===== config.mk =====
export PLATFORM = ihp-sg13g2
export DESIGN_NAME = conv_window_mac_flat
export DESIGN_NICKNAME = d
export VERILOG_FILES = /design/src/rtl/conv_window_mac_pkg.sv /design/src/rtl/conv_window_mac_if.sv /design/src/rtl/conv_window_mac_col_unit.sv /design/src/rtl/conv_window_mac.sv /design/src/flat_wrapper.sv
export SDC_FILE = /design/constraint.sdc
export NUM_CORES = 2
export LEC_CHECK = 0
export ABC_CLOCK_PERIOD_IN_PS = 4300
export BUFFER_PORTS_ARGS = -buffer_cell sg13g2_buf_4
export CAP_MARGIN = 25
export CORE_ASPECT_RATIO = 0.75
export CORE_MARGIN = 18
export CORE_UTILIZATION = 57
export CTS_BUF_LIST = sg13g2_buf_8
export DETAILED_ROUTE_END_ITERATION = 12
export PLACE_DENSITY = 0.81
export SYNTH_ARGS = -nofsm -noshare
export SYNTH_HDL_FRONTEND = slang
export SYNTH_SLANG_ARGS = --single-unit

===== constraint.sdc =====
create_clock -name clk -period 4.3 [get_ports clk]
set_input_delay 0 -clock clk [delete_from_list [all_inputs] [get_ports clk]]
set_output_delay 0 -clock clk [all_outputs]
set_load 0.03 [all_outputs]

===== src/rtl/conv_window_mac_pkg.sv =====
// Shared constants, state encoding and element-unpacking helper for the
// weight-stationary convolution MAC stage.
package conv_window_mac_pkg;

  localparam int DATA_WIDTH = 8;
  localparam int WS_DEPTH   = 5;
  localparam int WS_WIDTH   = 40;
  localparam int ACC_WIDTH  = 32;
  localparam int PROD_WIDTH = 2 * DATA_WIDTH;

  typedef logic [1:0] mac_state_t;

  localparam mac_state_t ST_IDLE  = 2'd0;
  localparam mac_state_t ST_MAC   = 2'd1;
  localparam mac_state_t ST_DRAIN = 2'd2;
  localparam mac_state_t ST_OUT   = 2'd3;

  typedef logic signed [DATA_WIDTH-1:0]        elem_t;
  typedef logic [WS_DEPTH-1:0][WS_WIDTH-1:0]   ws_rows_t;

  // Column 0 is the MSB byte of the row.
  function automatic elem_t get_elem(input logic [WS_WIDTH-1:0] row, input logic [2:0] col);
    elem_t e;
    e = '0;
    for (int j = 0; j < WS_DEPTH; j++) begin
      if (int'(col) == j) e = row[WS_WIDTH-1-j*DATA_WIDTH -: DATA_WIDTH];
    end
    return e;
  endfunction

endpackage


===== src/rtl/conv_window_mac_if.sv =====
// Weight store, activation, bias and result handshake bundle for conv_window_mac.
interface conv_window_mac_if;
  import conv_window_mac_pkg::*;

  logic                 ws_full;
  logic                 ws_invalidate;
  ws_rows_t             ws_rd_data;
  logic [3:0]           param_r;
  logic [3:0]           param_s;
  logic                 act_valid;
  logic                 act_ready;
  ws_rows_t             act_data;
  logic [ACC_WIDTH-1:0] bias;
  logic                 out_valid;
  logic                 out_ready;
  logic [ACC_WIDTH-1:0] out_data;
  logic                 busy;
  logic                 param_err;

  modport master (
    output ws_full, ws_invalidate, ws_rd_data, param_r, param_s,
    output act_valid, act_data, bias, out_ready,
    input  act_ready, out_valid, out_data, busy, param_err
  );

  modport slave (
    input  ws_full, ws_invalidate, ws_rd_data, param_r, param_s,
    input  act_valid, act_data, bias, out_ready,
    output act_ready, out_valid, out_data, busy, param_err
  );

endinterface


===== src/rtl/conv_window_mac_col_unit.sv =====
// One kernel column per cycle: five signed int8 products, rows >= R masked,
// summed and registered (1-cycle latency, valid travels alongside).
module conv_window_mac_col_unit
  import conv_window_mac_pkg::*;
(
  input  logic                       clk,
  input  logic                       rst_n,
  input  logic                       valid_i,
  input  logic [3:0]                 r_i,
  input  elem_t [WS_DEPTH-1:0]       w_i,
  input  elem_t [WS_DEPTH-1:0]       a_i,
  output logic                       valid_o,
  output logic [ACC_WIDTH-1:0]       sum_o
);

  logic signed [PROD_WIDTH-1:0] prod [WS_DEPTH];
  logic signed [ACC_WIDTH-1:0]  sum_d;
  logic [ACC_WIDTH-1:0]         sum_q;
  logic                         valid_q;

  always_comb begin
    sum_d = '0;
    for (int i = 0; i < WS_DEPTH; i++) begin
      prod[i] = $signed(w_i[i]) * $signed(a_i[i]);
      if (i >= int'(r_i)) prod[i] = '0;
      sum_d = sum_d + ACC_WIDTH'(prod[i]);
    end
  end

  always_ff @(posedge clk or negedge rst_n) begin
    if (!rst_n) begin
      valid_q <= 1'b0;
      sum_q   <= '0;
    end else begin
      valid_q <= valid_i;
      sum_q   <= sum_d;
    end
  end

  assign valid_o = valid_q;
  assign sum_o   = sum_q;

endmodule


===== src/rtl/conv_window_mac.sv =====
// Weight-stationary convolution MAC: captures one RxS window plus weights,
// accumulates one column per cycle onto BIAS and returns the 32b dot product.
//
//  state    | meaning
//  ---------+----------------------------------------------------------
//  ST_IDLE  | waiting for weights-ready and a valid window
//  ST_MAC   | issuing columns 0..S-1 to the column unit
//  ST_DRAIN | column pipeline and accumulator settling
//  ST_OUT   | result presented, held until out_ready
module conv_window_mac
  import conv_window_mac_pkg::*;
(
  input  logic               clk,
  input  logic               rst_n,
  conv_window_mac_if.slave   bus
);

  mac_state_t           state_q, state_d;
  logic                 ws_rdy_q;
  logic                 param_err_q;
  ws_rows_t             w_q, a_q;
  logic [3:0]           r_q, s_q;
  logic [2:0]           col_q;
  logic [1:0]           drain_q;
  logic [ACC_WIDTH-1:0] acc_q, acc_d;
  logic [ACC_WIDTH-1:0] out_data_q;

  logic                 params_ok, accept, last_col, drain_done;
  elem_t [WS_DEPTH-1:0] w_col, a_col;
  logic                 col_valid;
  logic [ACC_WIDTH-1:0] col_sum;

  assign params_ok = (bus.param_r >= 4'd1) && (bus.param_r <= 4'(WS_DEPTH)) &&
                     (bus.param_s >= 4'd1) && (bus.param_s <= 4'(WS_DEPTH));
  assign bus.act_ready = (state_q == ST_IDLE) && ws_rdy_q && params_ok;
  assign accept        = bus.act_valid && bus.act_ready;
  assign last_col      = (col_q == 3'(s_q - 4'd1));
  // Three settle cycles put OUT_VALID at accept + S + 3.
  assign drain_done    = (drain_q == 2'd2);

  always_comb begin
    state_d = state_q;
    case (state_q)
      ST_IDLE:  if (accept)        state_d = ST_MAC;
      ST_MAC:   if (last_col)      state_d = ST_DRAIN;
      ST_DRAIN: if (drain_done)    state_d = ST_OUT;
      ST_OUT:   if (bus.out_ready) state_d = ST_IDLE;
      default:                     state_d = ST_IDLE;
    endcase
  end

  always_comb begin
    acc_d = acc_q;
    if (accept)         acc_d = bus.bias;
    else if (col_valid) acc_d = acc_q + col_sum;
  end

  always_comb begin
    for (int i = 0; i < WS_DEPTH; i++) begin
      w_col[i] = get_elem(w_q[i], col_q);
      a_col[i] = get_elem(a_q[i], col_q);
    end
  end

  conv_window_mac_col_unit u_col (
    .clk     (clk),
    .rst_n   (rst_n),
    .valid_i (state_q == ST_MAC),
    .r_i     (r_q),
    .w_i     (w_col),
    .a_i     (a_col),
    .valid_o (col_valid),
    .sum_o   (col_sum)
  );

  always_ff @(posedge clk or negedge rst_n) begin
    if (!rst_n) begin
      state_q     <= ST_IDLE;
      ws_rdy_q    <= 1'b0;
      param_err_q <= 1'b0;
      w_q         <= '0;
      a_q         <= '0;
      r_q         <= '0;
      s_q         <= '0;
      col_q       <= '0;
      drain_q     <= '0;
      acc_q       <= '0;
      out_data_q  <= '0;
    end else begin
      state_q <= state_d;

      if (bus.ws_invalidate)  ws_rdy_q <= 1'b0;
      else if (bus.ws_full)   ws_rdy_q <= 1'b1;

      if ((state_q == ST_IDLE) && bus.act_valid && !params_ok) param_err_q <= 1'b1;

      if (accept) begin
        w_q <= bus.ws_rd_data;
        a_q <= bus.act_data;
        r_q <= bus.param_r;
        s_q <= bus.param_s;
      end

      if (accept)                                col_q <= '0;
      else if ((state_q == ST_MAC) && !last_col) col_q <= col_q + 3'd1;

      if (state_q == ST_DRAIN) drain_q <= drain_q + 2'd1;
      else                     drain_q <= '0;

      acc_q <= acc_d;

      if ((state_q == ST_DRAIN) && drain_done) out_data_q <= acc_q;
    end
  end

  assign bus.out_valid = (state_q == ST_OUT);
  assign bus.out_data  = out_data_q;
  assign bus.busy      = (state_q != ST_IDLE);
  assign bus.param_err = param_err_q;

endmodule

===== src/flat_wrapper.sv =====
// flat-port wrapper written by rule: the top's interface ports become plain ports
module conv_window_mac_flat import conv_window_mac_pkg::*;
  (clk, rst_n, bus_ws_full, bus_ws_invalidate, bus_ws_rd_data, bus_param_r, bus_param_s, bus_act_valid, bus_act_data, bus_bias, bus_out_ready, bus_act_ready, bus_out_valid, bus_out_data, bus_busy, bus_param_err);
  conv_window_mac_if bus_i ();
  input  logic clk;
  input  logic rst_n;
  input wire logic [$bits(bus_i.ws_full)-1:0] bus_ws_full;
  input wire logic [$bits(bus_i.ws_invalidate)-1:0] bus_ws_invalidate;
  input wire logic [$bits(bus_i.ws_rd_data)-1:0] bus_ws_rd_data;
  input wire logic [$bits(bus_i.param_r)-1:0] bus_param_r;
  input wire logic [$bits(bus_i.param_s)-1:0] bus_param_s;
  input wire logic [$bits(bus_i.act_valid)-1:0] bus_act_valid;
  input wire logic [$bits(bus_i.act_data)-1:0] bus_act_data;
  input wire logic [$bits(bus_i.bias)-1:0] bus_bias;
  input wire logic [$bits(bus_i.out_ready)-1:0] bus_out_ready;
  output wire logic [$bits(bus_i.act_ready)-1:0] bus_act_ready;
  output wire logic [$bits(bus_i.out_valid)-1:0] bus_out_valid;
  output wire logic [$bits(bus_i.out_data)-1:0] bus_out_data;
  output wire logic [$bits(bus_i.busy)-1:0] bus_busy;
  output wire logic [$bits(bus_i.param_err)-1:0] bus_param_err;
  assign bus_i.ws_full = bus_ws_full;
  assign bus_i.ws_invalidate = bus_ws_invalidate;
  assign bus_i.ws_rd_data = bus_ws_rd_data;
  assign bus_i.param_r = bus_param_r;
  assign bus_i.param_s = bus_param_s;
  assign bus_i.act_valid = bus_act_valid;
  assign bus_i.act_data = bus_act_data;
  assign bus_i.bias = bus_bias;
  assign bus_i.out_ready = bus_out_ready;
  assign bus_act_ready = bus_i.act_ready;
  assign bus_out_valid = bus_i.out_valid;
  assign bus_out_data = bus_i.out_data;
  assign bus_busy = bus_i.busy;
  assign bus_param_err = bus_i.param_err;
  conv_window_mac u_core (.clk(clk), .rst_n(rst_n), .bus(bus_i));
endmodule

===== ihp-sg13g2_excerpts/config.mk =====
# Excerpt of ihp-sg13g2/config.mk
# The design's config.mk overrides what is set with ?=.
export DONT_USE_CELLS += \
sg13g2_lgcp_1 \
sg13g2_sighold \
sg13g2_slgcp_1 \
sg13g2_dfrbp_2
export IO_PLACER_V ?= Metal2
export IO_PLACER_H ?= Metal3
export MIN_ROUTING_LAYER    ?= Metal2
export MAX_ROUTING_LAYER    ?= Metal5

===== ihp-sg13g2_excerpts/tech.lef =====
# Excerpt of ihp-sg13g2/lef/sg13g2_tech.lef
LAYER Metal1
  TYPE ROUTING ;
  DIRECTION HORIZONTAL ;
  PITCH 0.42 ;
  WIDTH 0.16 ;
END Metal1
LAYER Metal2
  TYPE ROUTING ;
  DIRECTION VERTICAL ;
  PITCH 0.48 ;
  WIDTH 0.20 ;
END Metal2
LAYER Metal3
  TYPE ROUTING ;
  DIRECTION HORIZONTAL ;
  PITCH 0.42 ;
  WIDTH 0.20 ;
END Metal3
LAYER Metal4
  TYPE ROUTING ;
  DIRECTION VERTICAL ;
  PITCH 0.48 ;
  WIDTH 0.20 ;
END Metal4
LAYER Metal5
  TYPE ROUTING ;
  DIRECTION HORIZONTAL ;
  PITCH 0.42 ;
  WIDTH 0.20 ;
END Metal5
# Excerpt of ihp-sg13g2/lef/sg13g2_stdcell.lef
SITE CoreSite
  CLASS CORE ;
  SIZE 0.48 BY 3.78 ;
END CoreSite

===== ihp-sg13g2_excerpts/setRC.tcl =====
# Excerpt of ihp-sg13g2/setRC.tcl
# Resistance in kohm and capacitance in pF, per um of wire. Final timing uses extracted values instead.
set_layer_rc -layer Metal2 -resistance 2.53519E-03 -capacitance 1.69121E-04
set_layer_rc -layer Metal3 -resistance 1.54329E-03 -capacitance 1.82832E-04
set_layer_rc -layer Metal4 -resistance 6.31424E-04 -capacitance 1.66454E-04
set_layer_rc -layer Metal5 -resistance 6.84051E-04 -capacitance 8.57431E-05
set_wire_rc -signal -resistance 2.07259E-03 -capacitance 1.73072E-04
set_wire_rc -clock -resistance 2.48603E-03 -capacitance 1.44812E-04

===== ihp-sg13g2_excerpts/cells.lib =====
/* Excerpt of the cell library that the flow read, with its values unchanged. Cells: for some kinds
   of gate, the type with the most instances after synthesis. Some cells of the worst setup path
   after layout are included. Some of that path's arcs have their delay table, with only the index
   points near the path's slews and loads. Of an arc's conditions, only those that set its delay on
   the path are kept. Other cells, attributes and tables are omitted. */
/* ihp-sg13g2/lib/sg13g2_stdcell_typ_1p20V_25C.lib */
library (sg13g2_stdcell_typ_1p20V_25C) {
  delay_model : table_lookup;
  capacitive_load_unit (1,pf);
  leakage_power_unit : "1pW";
  time_unit : "1ns";
  voltage_unit : "1V";
  nom_temperature : 25;
  nom_voltage : 1.2;
  operating_conditions (sg13g2_stdcell_typ_1p20V_25C) {
    process : 1;
    temperature : 25;
    voltage : 1.2;
  }
  lu_table_template (TIMING_DELAY_7x7ds1) {
    variable_1 : input_net_transition;
    variable_2 : total_output_net_capacitance;
  }
  cell (sg13g2_a221oi_1) {
    area : 14.5152;
    pin (Y) {
      direction : "output";
      function : "!((A1*A2)+(B1*B2)+C1)";
      timing () {
        related_pin : "A1";
        timing_sense : negative_unate;
        timing_type : combinational;
        when : "(A2 * B1 * !B2 * !C1)";
        cell_rise (TIMING_DELAY_7x7ds1) {
          index_1 ("0.0966, 0.174, 0.3294, 0.6408");
          index_2 ("0.001, 0.0234");
          values ( \
            "0.135137, 0.3378", \
            "0.154811, 0.360753", \
            "0.183059, 0.401952", \
            "0.219355, 0.471195" \
          );
        }
      }
    }
    pin (A1) {
      direction : "input";
      capacitance : 0.00296655;
    }
    pin (A2) {
      direction : "input";
      capacitance : 0.00300247;
    }
    pin (B1) {
      direction : "input";
      capacitance : 0.00292453;
    }
    pin (B2) {
      direction : "input";
      capacitance : 0.00302059;
    }
    pin (C1) {
      direction : "input";
      capacitance : 0.0028559;
    }
  }
  cell (sg13g2_buf_8) {
    area : 23.5872;
    pin (X) {
      direction : "output";
      function : "A";
      timing () {
        related_pin : "A";
        timing_sense : positive_unate;
        timing_type : combinational;
        cell_rise (TIMING_DELAY_7x7ds1) {
          index_1 ("0.0186, 0.0966");
          index_2 ("0.001, 0.1872, 0.312");
          values ( \
            "0.0558704, 0.128711, 0.172578", \
            "0.0936785, 0.167695, 0.211413" \
          );
        }
      }
    }
    pin (A) {
      direction : "input";
      capacitance : 0.00856578;
    }
  }
  cell (sg13g2_dfrbpq_1) {
    area : 48.9888;
    cell_leakage_power : 510.516;
    pin (Q) {
      direction : "output";
      function : "IQ";
    }
    pin (CLK) {
      direction : "input";
      capacitance : 0.00276968;
    }
    pin (D) {
      direction : "input";
      capacitance : 0.00141962;
    }
    pin (RESET_B) {
      direction : "input";
      capacitance : 0.00508666;
    }
    ff (IQ,IQN) {
      clear : "RESET_B'";
      clocked_on : "CLK";
      next_state : "D";
    }
  }
  cell (sg13g2_dfrbpq_2) {
    area : 50.8032;
    pin (Q) {
      direction : "output";
      function : "IQ";
      timing () {
        related_pin : "CLK";
        timing_sense : non_unate;
        timing_type : rising_edge;
        cell_fall (TIMING_DELAY_7x7ds1) {
          index_1 ("0.0186, 0.0966, 0.174");
          index_2 ("0.001, 0.0468");
          values ( \
            "0.166796, 0.229169", \
            "0.204373, 0.266674", \
            "0.229688, 0.291984" \
          );
        }
      }
    }
    pin (CLK) {
      direction : "input";
      capacitance : 0.00277906;
    }
    pin (D) {
      direction : "input";
      capacitance : 0.00142328;
    }
    pin (RESET_B) {
      direction : "input";
      capacitance : 0.00513072;
    }
    ff (IQ,IQN) {
      clear : "RESET_B'";
      clocked_on : "CLK";
      next_state : "D";
    }
  }
  cell (sg13g2_mux2_1) {
    area : 18.144;
    cell_leakage_power : 246.339;
    pin (X) {
      direction : "output";
      function : "(!S*A0)+(S*A1)";
    }
    pin (A0) {
      direction : "input";
      capacitance : 0.00278055;
    }
    pin (A1) {
      direction : "input";
      capacitance : 0.00288461;
    }
    pin (S) {
      direction : "input";
      capacitance : 0.00505031;
    }
  }
  cell (sg13g2_nand2_1) {
    area : 7.2576;
    cell_leakage_power : 81.2456;
    pin (Y) {
      direction : "output";
      function : "!(A*B)";
    }
    pin (A) {
      direction : "input";
      capacitance : 0.00288593;
    }
    pin (B) {
      direction : "input";
      capacitance : 0.00297812;
    }
  }
  cell (sg13g2_nand3_1) {
    area : 9.072;
    pin (Y) {
      direction : "output";
      function : "!(A*B*C)";
      timing () {
        related_pin : "C";
        timing_sense : negative_unate;
        timing_type : combinational;
        cell_fall (TIMING_DELAY_7x7ds1) {
          index_1 ("0.0186, 0.0966");
          index_2 ("0.001, 0.0234");
          values ( \
            "0.0571511, 0.192513", \
            "0.0828929, 0.223763" \
          );
        }
      }
    }
    pin (A) {
      direction : "input";
      capacitance : 0.00287977;
    }
    pin (B) {
      direction : "input";
      capacitance : 0.00300949;
    }
    pin (C) {
      direction : "input";
      capacitance : 0.00297917;
    }
  }
  cell (sg13g2_nor2_2) {
    area : 10.8864;
    pin (Y) {
      direction : "output";
      function : "!(A+B)";
      timing () {
        related_pin : "B";
        timing_sense : negative_unate;
        timing_type : combinational;
        cell_fall (TIMING_DELAY_7x7ds1) {
          index_1 ("0.0186, 0.0966");
          index_2 ("0.001, 0.0234");
          values ( \
            "0.0197571, 0.0476104", \
            "0.0386333, 0.0870498" \
          );
        }
      }
    }
    pin (A) {
      direction : "input";
      capacitance : 0.00580332;
    }
    pin (B) {
      direction : "input";
      capacitance : 0.00560432;
    }
  }
  cell (sg13g2_o21ai_1) {
    area : 9.072;
    cell_leakage_power : 126.64;
    pin (Y) {
      direction : "output";
      function : "!((A1+A2)*B1)";
    }
    pin (A1) {
      direction : "input";
      capacitance : 0.00337155;
    }
    pin (A2) {
      direction : "input";
      capacitance : 0.0033406;
    }
    pin (B1) {
      direction : "input";
      capacitance : 0.00320963;
    }
  }
  cell (sg13g2_xnor2_1) {
    area : 14.5152;
    cell_leakage_power : 194.767;
    pin (Y) {
      direction : "output";
      function : "!(A^B)";
    }
    pin (A) {
      direction : "input";
      capacitance : 0.00562179;
    }
    pin (B) {
      direction : "input";
      capacitance : 0.00508831;
    }
  }
  cell (sg13g2_xor2_1) {
    area : 14.5152;
    pin (X) {
      direction : "output";
      function : "(A^B)";
      timing () {
        related_pin : "B";
        timing_sense : positive_unate;
        timing_type : combinational;
        when : "!A";
        cell_rise (TIMING_DELAY_7x7ds1) {
          index_1 ("0.0966, 0.174, 0.3294");
          index_2 ("0.001, 0.0234");
          values ( \
            "0.106176, 0.236836", \
            "0.127468, 0.258204", \
            "0.158904, 0.289961" \
          );
        }
      }
    }
    pin (A) {
      direction : "input";
      capacitance : 0.00574527;
    }
    pin (B) {
      direction : "input";
      capacitance : 0.00513561;
    }
  }
}

Cells and area after synthesis, for the excerpt's cell types
{"lib_cell": "mux2_1", "count": 623, "total_area_um2": 11303.7}
{"lib_cell": "nand2_1", "count": 520, "total_area_um2": 3774.0}
{"lib_cell": "dfrbpq_1", "count": 499, "total_area_um2": 24445.4}
{"lib_cell": "xnor2_1", "count": 453, "total_area_um2": 6575.4}
{"lib_cell": "o21ai_1", "count": 407, "total_area_um2": 3692.3}
{"lib_cell": "nand3_1", "count": 185, "total_area_um2": 1678.3}
{"lib_cell": "a221oi_1", "count": 173, "total_area_um2": 2511.1}
{"lib_cell": "xor2_1", "count": 135, "total_area_um2": 1959.6}
{"lib_cell": "buf_8", "count": 70, "total_area_um2": 1651.1}
{"lib_cell": "nor2_2", "count": 10, "total_area_um2": 108.9}
{"lib_cell": "types not in the excerpt (32)", "count": 2729, "total_area_um2": 26326.3}
{"lib_cell": "total", "count": 5804, "total_area_um2": 84026.0}

Slew, load and delay along the final worst setup path
Extracted parasitics: loads include the wires, and delays are computed at the effective capacitance, not at the whole load.
{"block": "layout_launch", "path_type": "flip-flop to flip-flop", "launch_clk_at_ns": 0.4352}
{"lib_cell": "dfrbpq_2", "pins": "CLK->Q", "edge_in_out": "rise->fall", "input_wire_delay_ns": 0.0000, "input_slew_ns": 0.0452, "fanout": 3, "load_pF": 0.0457, "arc_delay_ns": 0.2358}
{"lib_cell": "buf_1", "pins": "A->X", "edge_in_out": "fall->fall", "input_wire_delay_ns": 0.0042, "input_slew_ns": 0.0852, "fanout": 1, "load_pF": 0.0111, "arc_delay_ns": 0.1054}
{"lib_cell": "buf_1", "pins": "A->X", "edge_in_out": "fall->fall", "input_wire_delay_ns": 0.0014, "input_slew_ns": 0.0445, "fanout": 4, "load_pF": 0.0452, "arc_delay_ns": 0.1652}
{"lib_cell": "inv_2", "pins": "A->Y", "edge_in_out": "fall->rise", "input_wire_delay_ns": 0.0041, "input_slew_ns": 0.1444, "fanout": 2, "load_pF": 0.0238, "arc_delay_ns": 0.0910}
{"lib_cell": "buf_8", "pins": "A->X", "edge_in_out": "rise->rise", "input_wire_delay_ns": 0.0023, "input_slew_ns": 0.0779, "fanout": 4, "load_pF": 0.0498, "arc_delay_ns": 0.0997}
{"lib_cell": "nand3_1", "pins": "C->Y", "edge_in_out": "rise->fall", "input_wire_delay_ns": 0.0097, "input_slew_ns": 0.0429, "fanout": 2, "load_pF": 0.0215, "arc_delay_ns": 0.1894}
{"lib_cell": "a221oi_1", "pins": "A1->Y", "edge_in_out": "fall->rise", "input_wire_delay_ns": 0.0022, "input_slew_ns": 0.1974, "fanout": 1, "load_pF": 0.0198, "arc_delay_ns": 0.3321}
{"lib_cell": "xor2_1", "pins": "B->X", "edge_in_out": "rise->rise", "input_wire_delay_ns": 0.0027, "input_slew_ns": 0.3046, "fanout": 1, "load_pF": 0.0081, "arc_delay_ns": 0.1952}
{"lib_cell": "xnor2_1", "pins": "B->Y", "edge_in_out": "rise->rise", "input_wire_delay_ns": 0.0006, "input_slew_ns": 0.1106, "fanout": 2, "load_pF": 0.0272, "arc_delay_ns": 0.2418}
{"lib_cell": "xnor2_1", "pins": "B->Y", "edge_in_out": "rise->rise", "input_wire_delay_ns": 0.0045, "input_slew_ns": 0.2470, "fanout": 4, "load_pF": 0.0296, "arc_delay_ns": 0.3140}
{"lib_cell": "buf_1", "pins": "A->X", "edge_in_out": "rise->rise", "input_wire_delay_ns": 0.0020, "input_slew_ns": 0.2865, "fanout": 2, "load_pF": 0.0196, "arc_delay_ns": 0.1813}
{"lib_cell": "nor2_1", "pins": "A->Y", "edge_in_out": "rise->fall", "input_wire_delay_ns": 0.0015, "input_slew_ns": 0.0912, "fanout": 1, "load_pF": 0.0129, "arc_delay_ns": 0.0863}
{"lib_cell": "[... 19 more ...]"}
{"lib_cell": "buf_1", "pins": "A->X", "edge_in_out": "rise->rise", "input_wire_delay_ns": 0.0006, "input_slew_ns": 0.0365, "fanout": 1, "load_pF": 0.0033, "arc_delay_ns": 0.0639}
{"lib_cell": "buf_1", "pins": "A->X", "edge_in_out": "rise->rise", "input_wire_delay_ns": 0.0002, "input_slew_ns": 0.0239, "fanout": 1, "load_pF": 0.0057, "arc_delay_ns": 0.0656}
{"lib_cell": "buf_2", "pins": "A->X", "edge_in_out": "rise->rise", "input_wire_delay_ns": 0.0005, "input_slew_ns": 0.0325, "fanout": 1, "load_pF": 0.0069, "arc_delay_ns": 0.0717}
{"lib_cell": "buf_2", "pins": "A->X", "edge_in_out": "rise->rise", "input_wire_delay_ns": 0.0006, "input_slew_ns": 0.0263, "fanout": 1, "load_pF": 0.0061, "arc_delay_ns": 0.0674}
{"lib_cell": "buf_2", "pins": "A->X", "edge_in_out": "rise->rise", "input_wire_delay_ns": 0.0006, "input_slew_ns": 0.0245, "fanout": 1, "load_pF": 0.0067, "arc_delay_ns": 0.0675}
{"lib_cell": "buf_2", "pins": "A->X", "edge_in_out": "rise->rise", "input_wire_delay_ns": 0.0004, "input_slew_ns": 0.0255, "fanout": 1, "load_pF": 0.0105, "arc_delay_ns": 0.0735}
{"lib_cell": "buf_1", "pins": "A->X", "edge_in_out": "rise->rise", "input_wire_delay_ns": 0.0012, "input_slew_ns": 0.0325, "fanout": 1, "load_pF": 0.0037, "arc_delay_ns": 0.0635}
{"lib_cell": "buf_1", "pins": "A->X", "edge_in_out": "rise->rise", "input_wire_delay_ns": 0.0002, "input_slew_ns": 0.0253, "fanout": 1, "load_pF": 0.0064, "arc_delay_ns": 0.0683}
{"lib_cell": "buf_1", "pins": "A->X", "edge_in_out": "rise->rise", "input_wire_delay_ns": 0.0006, "input_slew_ns": 0.0353, "fanout": 1, "load_pF": 0.0056, "arc_delay_ns": 0.0701}
{"lib_cell": "buf_2", "pins": "A->X", "edge_in_out": "rise->rise", "input_wire_delay_ns": 0.0005, "input_slew_ns": 0.0324, "fanout": 1, "load_pF": 0.0075, "arc_delay_ns": 0.0724}
{"lib_cell": "nor2_2", "pins": "B->Y", "edge_in_out": "rise->fall", "input_wire_delay_ns": 0.0005, "input_slew_ns": 0.0272, "fanout": 1, "load_pF": 0.0065, "arc_delay_ns": 0.0291}
{"lib_cell": "xnor2_1", "pins": "B->Y", "edge_in_out": "fall->fall", "input_wire_delay_ns": 0.0005, "input_slew_ns": 0.0259, "fanout": 1, "load_pF": 0.0085, "arc_delay_ns": 0.1054}
{"block": "layout_path_end", "t_arrival_ns": 6.0374, "required_time_ns": 4.5809, "setup_slack_ns": -1.4564}

==> results list <==
* Fraction of power consumed by combinational cells: between 60% and 70%
* Top cell by count, worst path: buf_1
* Top cell family by delay on the critical path: buffers and inverters
* Mapped Nets: about 6300
- Pwr dens: just over 300 nW/um2
- Violated checks: design-rule violations, max-fanout violations, negative setup slack
* Port buffer count: about 480
* Metal4 Wirelength: a little under 90 mm
- Detailed-routing iteration count for the pre-antenna-repair pass: 13
- TritonCTS built the clock tree.
- Basic-gate share of the synthesized area counting and, or, nand and nor cells: about 20%
- Sequential share of power: 25.4%
* Final count of hold timing violations: 0
- Clock tree synthesis found a total of ~500 sinks.
* Grt total ovfl: 0
* Max_slew headroom: just under 80%
* Violation count after the first detailed-route iteration: 10499
- Number of levels the H-tree was split into: 4
- At the worst endpoint, the arrival time is ~6.0 ns.
- The tool flagged a number of max-cap violations equal to 0.
* Buffers & Inverters on Critical Path: 22
- The die covers between 150000 and 200000 um2.
* Antenna-violating nets left: 0
* Number of buffers inserted during clock tree synthesis: 81
- Total routing usage reported by global routing: ~22%
- Final period utilization: 134%
- Clock tree skew after final layout: 0.0375 ns
- Entering global routing, the biggest net connects 17 pins.
* Synth Cell Area: 84000 um2
* Setup ws final: -1.46 ns
- Summed over all cells, the static leakage comes to roughly 3200 nW.
* HP Class: input port to register
- Cells after synthesis: about 5800
- After detailed routing, the Metal3 layer carries approximately 130 mm of wire.
* Most common cell after layout, fill and taps aside: buf_1
- Crit-path max FO: 4
- 0 antenna diodes ended up in the layout.
- By area, the combinational part of the netlist is dominated by simple AND/OR/NAND/NOR gates.
* Cell chosen for the clock root: buf_8
- Setup violations remaining at the end of the flow were counted as 17.
- Initial cell density of the core: between 50% and 60%
* Worst Setup Start Kind: register
- Vias in the first global route: about 57000
- Commonest cells after routing, fill and taps aside: 2116 x buf_1, 609 x mux2_1, 534 x buf_4
- GP Congestion: 0.618
- In this run the power spent charging and discharging nets is 0.0154 W.
- Highest attainable clock frequency: 0.174 GHz
* Aggregate routed wire length: between 300 and 400 mm
- Die H: about 370 um
- Detail-routed net length per standard cell: 41.3 um
- The initial antenna violation count is 0.
- The max-fanout violation count is 1.
- Maximum count of clock buffers along a single path: 3
- Summing the areas of all compound-gate instances in the mapped netlist gives ~17% of the synthesized area.
- Syn avg cell area: 14.5 um2
- Required arrival time at the worst endpoint: roughly 4.6 ns
* Area share of xor/xnor cells in the synthesized design: 10.2%
- Internal power consumption: 0.0202 W
- The flow ran to the end, but the final reports show violations.
* Max-slew violation count: 0
- In this run, distinct cell masters in the synthesized netlist total 42.
- Slowest cell on the critical path: a221oi_1
- DRC errors left: 8
- Summing the sequential cell areas from Yosys gives 29.1% of the chip area.
- Setup repair after global routing missed its margin: true
- For this run, the number of Yosys warnings is 1.
- Measured against the total synthesized area, the mux share comes to a little over an eighth.
- Synthesis inferred 499 register bits.
* Most common flop cell mapped by yosys: dfrbpq_1
- Category of the most critical setup path: register to register
* Measured slew at the worst slew-check pin: 0.562 ns
- Subtracting the final worst setup slack from the clock period gives between 5 and 6 ns.
- Clock network fraction of design power: 8.4%
* Post-layout util: between 70 and 80%
* Placeable core region: around 150000 um2
* Maximum vdd drop: approximately 46 mV
- Worst setup EP type: register
- For the worst-skew pair, the clock arrives at the later sink with an insertion delay of roughly 0.44 ns.
- Via total after detailed routing: between 60000 and 70000
* Row count: 87
* Global-route wire length before repair: 452 mm
- Clock slew at the register clock pins of the worst setup and hold paths: 0.05 ns
- 482 I/O pins were placed.
- Fill cells in the final layout number about 4600.
- Share of layout cells above drive strength 1: roughly 15%
- Biggest cell delay along the critical path: between 0.3 and 0.4 ns
- The wire-length estimate of the detail-placed layout is between 150 and 200 mm.
- The flow inserted 0 tap cells.
* Post-Route Setup TNS: -11.35 ns
* Die X: 479 um
- Switching part of the total power: 43.3%
- In the final routing, the length of wire on Metal2 measures approximately 130 mm.
- Area growth from synthesis to final layout: 36.6%
- Count of nets after finishing: slightly above 9000
- In the routed layout, each cell is associated on average with a via count of just under 8.
==> final timing paths <==
kind                              startpoint                endpoint  slack [ns]  depth (start not counted)
hold reg to reg            u_core.drain_q[0]       u_core.drain_q[0]        0.27                          1
hold / removal                bus_param_s[3]           u_core.r_q[3]        0.12                          4
max in group asynchronous              rst_n         u_core.a_q[163]        2.26                          8
min in group asynchronous              rst_n          u_core.w_q[60]        0.37                          3
setup reg to reg             u_core.col_q[1]  u_core.u_col.sum_o[10]       -1.46                         42
setup / recovery             u_core.col_q[1]  u_core.u_col.sum_o[10]       -1.46                         42
==> Yosys cell counts, types with 49 or more instances <==
cell type	n	area, um2
nor2_1	405	2940
and2_1	137	1240
nand3_1	185	1680
and3_1	49	622
o21ai_1	407	3690
buf_2	204	1850
buf_1	375	2720
a22oi_1	162	1760
xnor2_1	453	6580
nand2_1	520	3770
a221oi_1	173	2510
nand2b_1	87	789
dfrbpq_1	499	24400
nor2b_1	76	689
mux2_1	623	11300
a21oi_1	391	3550
nand4_1	82	893
a21o_1	175	2220
or3_1	63	800
inv_1	70	381
buf_8	70	1650
xor2_1	135	1960
buf_4	89	1290
nor3_1	107	971
or2_1	72	653
==> timing repair <==
action	CTS	global route
endpoints found under the hold margin	449	0
hold buffers	445	0
setup endpoints to repair	20	26
setup buffers	102	220
resized for setup	95	220
pin swaps	128	328
==> per-stage QoR <==
step	hold WS, ns	instance area, um2	setup WS, ns	cells	total power (W)
after global placement	0.129	102000	-0.563	7826	0.0274
after CTS	0.0685	112000	-0.568	8459	0.0319
final	0.122	115000	-1.46	8673	0.0356
after floorplan	0.0559	84200	-0.284	5804	0.0222
after detailed placement	0.139	102000	-0.734	7826	0.0282
after global routing	0.0734	115000	-1.54	8673	0.0369
==> power groups by stage <==
stage | combinational (W) | clock (W) | sequential, W
floorplan | 0.0135 | 0 | 0.00871
global route | 0.0248 | 0.00304 | 0.00906
CTS | 0.0204 | 0.00265 | 0.00883
finish | 0.0236 | 0.00299 | 0.00904
detailed placement | 0.0194 | 0 | 0.00888
global placement | 0.0186 | 0 | 0.00880
==> metal layers <==
metal   up-vias  share of wire (%)  track usage, %
Metal3     9296                 35            30.8
Metal5        -                3.1           0.573
Metal1    26274                  -               -
Metal4     2100                 24            8.52
Metal2    29713                 37            50.6
==> cell type report <==
type	count	area, um2	area share [%]
clock buffers	82	1930	1.69
flip-flops and latches	499	24500	21.3
repair buffers	3535	36200	31.5
inverters	73	415	0.362
clock inverters	5	36.3	0.0316
multi-input cells	4479	51800	45.1
==> flip-flops by register name, indices dropped and copies added, names as in the netlist <==
signal	cells
u_core.a_q	200
u_core.w_q	200
u_core.acc_q	32
u_core.bus.out_data	32
u_core.u_col.sum_o	18
u_core.r_q	4
u_core.col_q	3
u_core.s_q	3
u_core.drain_q	2
u_core.state_q	2
u_core.bus.param_err	1
u_core.u_col.valid_o	1
u_core.ws_rdy_q	1
==> tightest hold or removal path: stages <==
cell,delay [ns]
buf_4,0.06
nor4_1,0.04
and3_1,0.20
a21oi_1,0.14
==> logic make-up after synthesis <==
logic type	Yosys count
AOI/OAI and AO/OA	1323
xor gates and xnor gates	588
buffers and inverters	826
DFF	499
muxes	625
and+or+nand+nor	1943
(Power assumes the default switching activity.)
